`src/rtl/cordic_share_ctrl_pkg.sv`:
```
// Shared types and constants for the CORDIC sharing controller.
//   state_e      : controller FSM state encoding
//   DATA_W_DEF   : default operand/result width (signed Q0.7)
//   TIMEOUT_DEF  : default WAIT cycle budget before abort
//   CORE_LATENCY : nominal latency of the external iterative core
package cordic_ctrl_pkg;

  localparam int unsigned DATA_W_DEF   = 8;
  localparam int unsigned TIMEOUT_DEF  = 32;
  localparam int unsigned CORE_LATENCY = 11;

  typedef enum logic [1:0] {
    ST_IDLE  = 2'd0,
    ST_ISSUE = 2'd1,
    ST_WAIT  = 2'd2,
    ST_RESP  = 2'd3
  } state_e;

endpackage

```
`src/rtl/cordic_rr_arb.sv`:
```
// Two-way round-robin arbiter.
//   req  : request vector (bit n = channel n valid)
//   last : channel served most recently
//   gnt  : one-hot grant, zero when nothing requests
module cordic_rr_arb (
  input  logic [1:0] req,
  input  logic       last,
  output logic [1:0] gnt
);

  // On a tie the channel that was not served last wins.
  always_comb begin
    gnt = req;
    if (req == 2'b11) begin
      gnt = last ? 2'b01 : 2'b10;
    end
  end

endmodule

```
`src/rtl/cordic_share_ctrl.sv`:
```
// Shares one external iterative CORDIC core between two requesters,
// one transaction in flight at a time, with a WAIT timeout.
//   clk_i, rstn_i                 : clock, async active-low reset
//   reqN_valid/ready/X/Z          : per-channel request handshake
//   rspN_valid/ready/X/Y/err      : per-channel response handshake
//   core_strb_o, core_X_o/Z_o     : core launch
//   core_valid_i, core_X_i/Y_i    : core result
//   busy_o, timeout_o             : not-idle, sticky abort flag
module cordic_share_ctrl
  import cordic_ctrl_pkg::*;
#(
  parameter int unsigned DATA_W         = DATA_W_DEF,
  parameter int unsigned TIMEOUT_CYCLES = TIMEOUT_DEF
) (
  input  logic              clk_i,
  input  logic              rstn_i,
  input  logic              req0_valid_i,
  output logic              req0_ready_o,
  input  logic [DATA_W-1:0] req0_X_i,
  input  logic [DATA_W-1:0] req0_Z_i,
  input  logic              req1_valid_i,
  output logic              req1_ready_o,
  input  logic [DATA_W-1:0] req1_X_i,
  input  logic [DATA_W-1:0] req1_Z_i,
  output logic              rsp0_valid_o,
  input  logic              rsp0_ready_i,
  output logic [DATA_W-1:0] rsp0_X_o,
  output logic [DATA_W-1:0] rsp0_Y_o,
  output logic              rsp0_err_o,
  output logic              rsp1_valid_o,
  input  logic              rsp1_ready_i,
  output logic [DATA_W-1:0] rsp1_X_o,
  output logic [DATA_W-1:0] rsp1_Y_o,
  output logic              rsp1_err_o,
  output logic              core_strb_o,
  output logic [DATA_W-1:0] core_X_o,
  output logic [DATA_W-1:0] core_Z_o,
  input  logic [DATA_W-1:0] core_X_i,
  input  logic [DATA_W-1:0] core_Y_i,
  input  logic              core_valid_i,
  output logic              busy_o,
  output logic              timeout_o
);

  localparam int unsigned     CNT_W   = $clog2(TIMEOUT_CYCLES + 1);
  localparam logic [CNT_W-1:0] CNT_MAX = CNT_W'(TIMEOUT_CYCLES);

  state_e            state;
  logic              owner;
  logic              last;
  logic [CNT_W-1:0]  cnt;
  logic [DATA_W-1:0] op_x, op_z, res_x, res_y;
  logic              err;
  logic              tmo;
  logic [1:0]        rsp_vld;
  logic [1:0]        rst_sync;
  logic              rst_n;
  logic [1:0]        gnt, rdy, rsp_rdy;
  logic              accept, acc_ch;

  // Assert asynchronously, release two edges after rstn_i rises.
  always_ff @(posedge clk_i or negedge rstn_i) begin
    if (!rstn_i) rst_sync <= 2'b00;
    else         rst_sync <= {rst_sync[0], 1'b1};
  end
  assign rst_n = rst_sync[1];

  cordic_rr_arb u_arb (
    .req  ({req1_valid_i, req0_valid_i}),
    .last (last),
    .gnt  (gnt)
  );

  // Ready only in IDLE and only for the granted (hence valid) channel.
  assign rdy     = (rst_n && state == ST_IDLE) ? gnt : 2'b00;
  assign accept  = |rdy;
  assign acc_ch  = rdy[1];
  assign rsp_rdy = {rsp1_ready_i, rsp0_ready_i};

  // Transaction FSM with its datapath registers.
  always_ff @(posedge clk_i or negedge rst_n) begin
    if (!rst_n) begin
      state   <= ST_IDLE;
      owner   <= 1'b0;
      last    <= 1'b1;
      cnt     <= '0;
      op_x    <= '0;
      op_z    <= '0;
      res_x   <= '0;
      res_y   <= '0;
      err     <= 1'b0;
      tmo     <= 1'b0;
      rsp_vld <= 2'b00;
    end else begin
      case (state)
        ST_IDLE: begin
          if (accept) begin
            owner <= acc_ch;
            op_x  <= acc_ch ? req1_X_i : req0_X_i;
            op_z  <= acc_ch ? req1_Z_i : req0_Z_i;
            state <= ST_ISSUE;
          end
        end
        ST_ISSUE: begin
          cnt   <= '0;
          state <= ST_WAIT;
        end
        ST_WAIT: begin
          if (core_valid_i) begin
            res_x   <= core_X_i;
            res_y   <= core_Y_i;
            err     <= 1'b0;
            rsp_vld <= owner ? 2'b10 : 2'b01;
            state   <= ST_RESP;
          end else if (cnt >= CNT_MAX - CNT_W'(1)) begin
            // Budget exhausted: abort with zero results; counter pins at max.
            cnt     <= CNT_MAX;
            res_x   <= '0;
            res_y   <= '0;
            err     <= 1'b1;
            tmo     <= 1'b1;
            rsp_vld <= owner ? 2'b10 : 2'b01;
            state   <= ST_RESP;
          end else begin
            cnt <= cnt + CNT_W'(1);
          end
        end
        ST_RESP: begin
          if ((rsp_vld & rsp_rdy) != 2'b00) begin
            last    <= owner;
            rsp_vld <= 2'b00;
            state   <= ST_IDLE;
          end
        end
        default: state <= ST_IDLE;
      endcase
    end
  end

  assign req0_ready_o = rdy[0];
  assign req1_ready_o = rdy[1];
  assign rsp0_valid_o = rsp_vld[0];
  assign rsp1_valid_o = rsp_vld[1];
  assign rsp0_err_o   = rsp_vld[0] & err;
  assign rsp1_err_o   = rsp_vld[1] & err;
  assign rsp0_X_o     = res_x;
  assign rsp0_Y_o     = res_y;
  assign rsp1_X_o     = res_x;
  assign rsp1_Y_o     = res_y;
  assign core_strb_o  = (state == ST_ISSUE);
  assign core_X_o     = op_x;
  assign core_Z_o     = op_z;
  assign busy_o       = (state != ST_IDLE);
  assign timeout_o    = tmo;

endmodule

```
`config.mk`:
```
export PLATFORM = asap7
export DESIGN_NAME = cordic_share_ctrl
export DESIGN_NICKNAME = d
export VERILOG_FILES = /design/src/rtl/cordic_share_ctrl_pkg.sv /design/src/rtl/cordic_rr_arb.sv /design/src/rtl/cordic_share_ctrl.sv
export SDC_FILE = /design/constraint.sdc
export NUM_CORES = 1
export LEC_CHECK = 0
export BUFFER_PORTS_ARGS = -buffer_cell BUFx2_ASAP7_75t_R
export CAP_MARGIN = 30
export CORE_MARGIN = 1
export CORE_UTILIZATION = 54
export CORNER = TC
export DETAILED_ROUTE_END_ITERATION = 7
export GPL_TIMING_DRIVEN = 0
export PLACE_DENSITY = 0.92
export SYNTH_ARGS = -nofsm -noshare
export SYNTH_HDL_FRONTEND = slang
export SYNTH_SLANG_ARGS = --single-unit
```
`constraint.sdc`:
```
# times in ps, capacitances in fF
create_clock -name clk_i -period 466 [get_ports clk_i]
set_input_delay 46.6 -clock clk_i [delete_from_list [all_inputs] [get_ports clk_i]]
set_output_delay 46.6 -clock clk_i [all_outputs]
set_load 1 [all_outputs]
```
==> impl_metrics.csv <==
group,metric,value,unit
synthesis,synth_cell_types,31,
setup_path,cp-end-kind,"primary output",
synthesis,synth-compound-area-share,30.0,%
hold_path,hp-class,"in -> reg",
synthesis,netlist_top_cells_area,"DFFASRHQNx1 48%, INVx1 7.3%, OAI21x1 6.8%, AOI22x1 6.2%, AO32x1 6.2%",
setup_path,required,419,ps
placed_design,port_buffers,111,
floorplan,start_util,55.9,%
clock_network,ctsResizeCount,0,
timing,rsz0062_at_grt,"no",
power_and_ir_drop,p_int,346,uW
floorplan,dieArea,107,um2
power_and_ir_drop,p_seq_share,39.0,%
power_and_ir_drop,p_leak,36.4,nW
clock_network,cts-buffers-inserted,5,
power_and_ir_drop,p_clk_share,10.9,%
finish,final.fill_count,335,
grt,grt_first_pass_wirelength,1380,um
timing,worst_pin_slew,83.8,ps
synthesis,yosys.area_share.simple,6.93,%
clock_network,root_buffer,"BUFx2",
power_and_ir_drop,max-vdd-ir-drop,3.10,mV
floorplan,rows,30,
route,first_iter_violations,74,
setup_path,critPathArrivalTime,305,ps
placed_design,dpl.hpwl,674,um
setup_path,criticalPathCategory,"reg -> out",
synthesis,synth_top_area_share,48.3,%
clock_network,cts_setup_buffers,0,
synthesis,ys_seq_area_share,48.3,%
power_and_ir_drop,p_per_area,10600,mW/mm2
flow_run,max-cap-violations,0,
floorplan,core_region_area,67.4,um2
grt,overflow,0,
timing,setup_tns,0,ps
timing,final.min_clock_period,352,ps
synthesis,synth-xor-area-share,0,%
timing,fin_skew,6.83,ps
finish,antenna_cells,0,
floorplan,fp.dieW,10.4,um
route,wirelength,855,um
route,final_antenna_net_count,0,
timing,slew_headroom,73.8,%
timing,drv_slew,0,
route,routedWlPerCell,1.67,um
route,drt-vias-per-instance,6.25,
route,dr.pass1.iters,3,
power_and_ir_drop,switching_share,37.5,%
grt,grt_pass1_vias,3066,
timing,hold_viol,0,
setup_path,cp_max_fo,10,
power_and_ir_drop,total_power,554,uW
finish,drive_gt1_share,45.4,%
finish,final_common_cell,"BUFx2",
grt,track_usage,9.68,%
synthesis,avgSynthCellArea,0.142,um2
clock_network,clock-sinks,48,
placed_design,place_congestion,0.554,
finish,final_cell_mix,"162 x BUFx2, 62 x INVx1, 49 x TIEHIx1, 48 x DFFASRHQNx1, 22 x OAI21x1",
timing,post-route-period-util,75.5,%
finish,fin_area,52.0,um2
finish,synthToLayoutAreaGrowth,38.2,%
power_and_ir_drop,p_comb_share,50.1,%
synthesis,synth_fa_ha_area_share,0,%
synthesis,ys_ff_latch,48,
finish,final_nets,506,
route,vias,3202,
clock_network,insertion_delay,58,ps
clock_network,cts_tree,"done",
clock_network,clock_path_buffers,2,
synthesis,synth.cell_area,37.7,um2
clock_network,cts.clk_slew.worst_paths,45,ps
clock_network,cts_max_level,2,
route,wl_m2,268,um
synthesis,synth_comb_area_leader,"compound AO/OA/AOI/OAI gates",
synthesis,synth_top_area_cell,"DFFASRHQNx1",
route,dr_wl_m4,131,um
synthesis,syn_inst,265,
run_status,outcome,"completed",
route,drc,0,
power_and_ir_drop,net-switching-power,208,uW
floorplan,boundaryPins,112,
placed_design,post_dp_cell_area,49.9,um2
timing,setup_viol,0,
route,top_layer,"M5",
grt,grt_max_degree,31,
floorplan,die_height,10.4,um
timing,fmax,2840,MHz
setup_path,cp-start-kind,"flop",
synthesis,yosysWarnings,1,
finish,fin_util,77.3,%
route,m3WireLength,416,um
==> sequential cells by signal, indices dropped and copies added, names as in the netlist <==
register   flops
owner          1
rsp0_Y_o       8
rsp0_X_o       8
err            1
last           1
cnt            6
timeout_o      1
rsp_vld        2
rst_sync       2
state          2
core_Z_o       8
core_X_o       8
==> Yosys cell counts <==
cell type,number
NAND2x2,2
OA211x2,18
OR5x2,1
NOR2x2,1
AND3x1,2
AO32x1,20
AND5x1,2
AOI22x1,16
OAI22x1,1
BUFx3,2
AOI21x1,2
DFFASRHQNx1,48
BUFx6f,2
NOR2x1,4
BUFx4f,2
AO31x2,1
AND4x1,2
OA21x2,1
BUFx2,27
AND2x2,3
AND4x2,1
INVx3,1
INVx1,63
OAI21x1,22
AO22x1,1
OR3x1,2
AOI211x1,2
TIEHIx1,1
AO21x1,9
NAND2x1,3
OR2x2,3
==> repair_timing <==
item	CTS	global route
hold endpoints to repair	17	1
setup endpoints to repair	0	0
hold buffers	18	1
==> critical path, cell delays in order, from the launching register on <==
cell,delay [ps]
DFFASRHQNx1,94
NAND2x2,30
OR2x2,26
BUFx6f,23
BUFx4f,32
NOR2x1,17
BUFx2,22
==> stage by stage <==
| stage | hold slack (ps) | cells | setup WS [ps] |
|---|---|---|---|
| 6_report | 3.48 | 512 | 114 |
| 5_1_grt | 0.443 | 512 | 101 |
| 4_1_cts | 0.0977 | 511 | 114 |
| 3_5_place_dp | 39.1 | 485 | 186 |
| 3_3_place_gp | 39.0 | 484 | 163 |
| 2_1_floorplan | 25.4 | 313 | 208 |
==> cells by family after synthesis <==
kind of cell | Yosys count
compound gates | 93
buf+inv | 97
flops | 48
other cells | 1
simple gates | 26
==> layer usage <==
metal  track usage [%]  up-vias
M1                   -     1210
M2                18.8     1675
M3                19.7      273
M4                5.69       44
M5                3.33        0
M6                   0        0
M7                   0        -
==> final timing paths <==
check                      slack [ps]  cells after the start                      end                   from
setup / recovery                  114                      6             req1_ready_o   state[0]$_DFFE_PN0P_
hold / removal                      3                      2  rsp0_Y_o[6]$_DFFE_PN0P_            core_Y_i[6]
setup reg to reg                  204                      5  rsp0_X_o[0]$_DFFE_PN0P_     cnt[0]$_DFFE_PN0P_
hold reg to reg                    46                      1    rst_sync[1]$_DFF_PN0_  rst_sync[0]$_DFF_PN0_
max in group asynchronous         285                      2         last$_DFFE_PN1P_  rst_sync[1]$_DFF_PN0_
min in group asynchronous          16                      4    rst_sync[1]$_DFF_PN0_                 rstn_i
==> final cells by class <==
cell class	count	area, um2	share of cell area, %
sequential	48	18.2	35.0
multi-input combinational	119	13.9	26.8
timing repair buffer	131	9.80	18.8
inverter	64	2.84	5.46
buffer	33	2.67	5.13
tie	49	2.14	4.12
tap	60	1.75	3.36
clock buffer	6	0.539	1.04
clock inverter	2	0.175	0.336
==> power groups by stage <==
stage / sequential (mW) / clock, mW / combinational (mW)
floorplan: 0.216 / 0 / 0.182
global placement: 0.219 / 0 / 0.270
detailed placement: 0.220 / 0 / 0.276
CTS: 0.216 / 0.0608 / 0.279
global route: 0.219 / 0.0636 / 0.293
finish: 0.216 / 0.0603 / 0.278
No activity file was read; power rests on OpenSTA's default activity.
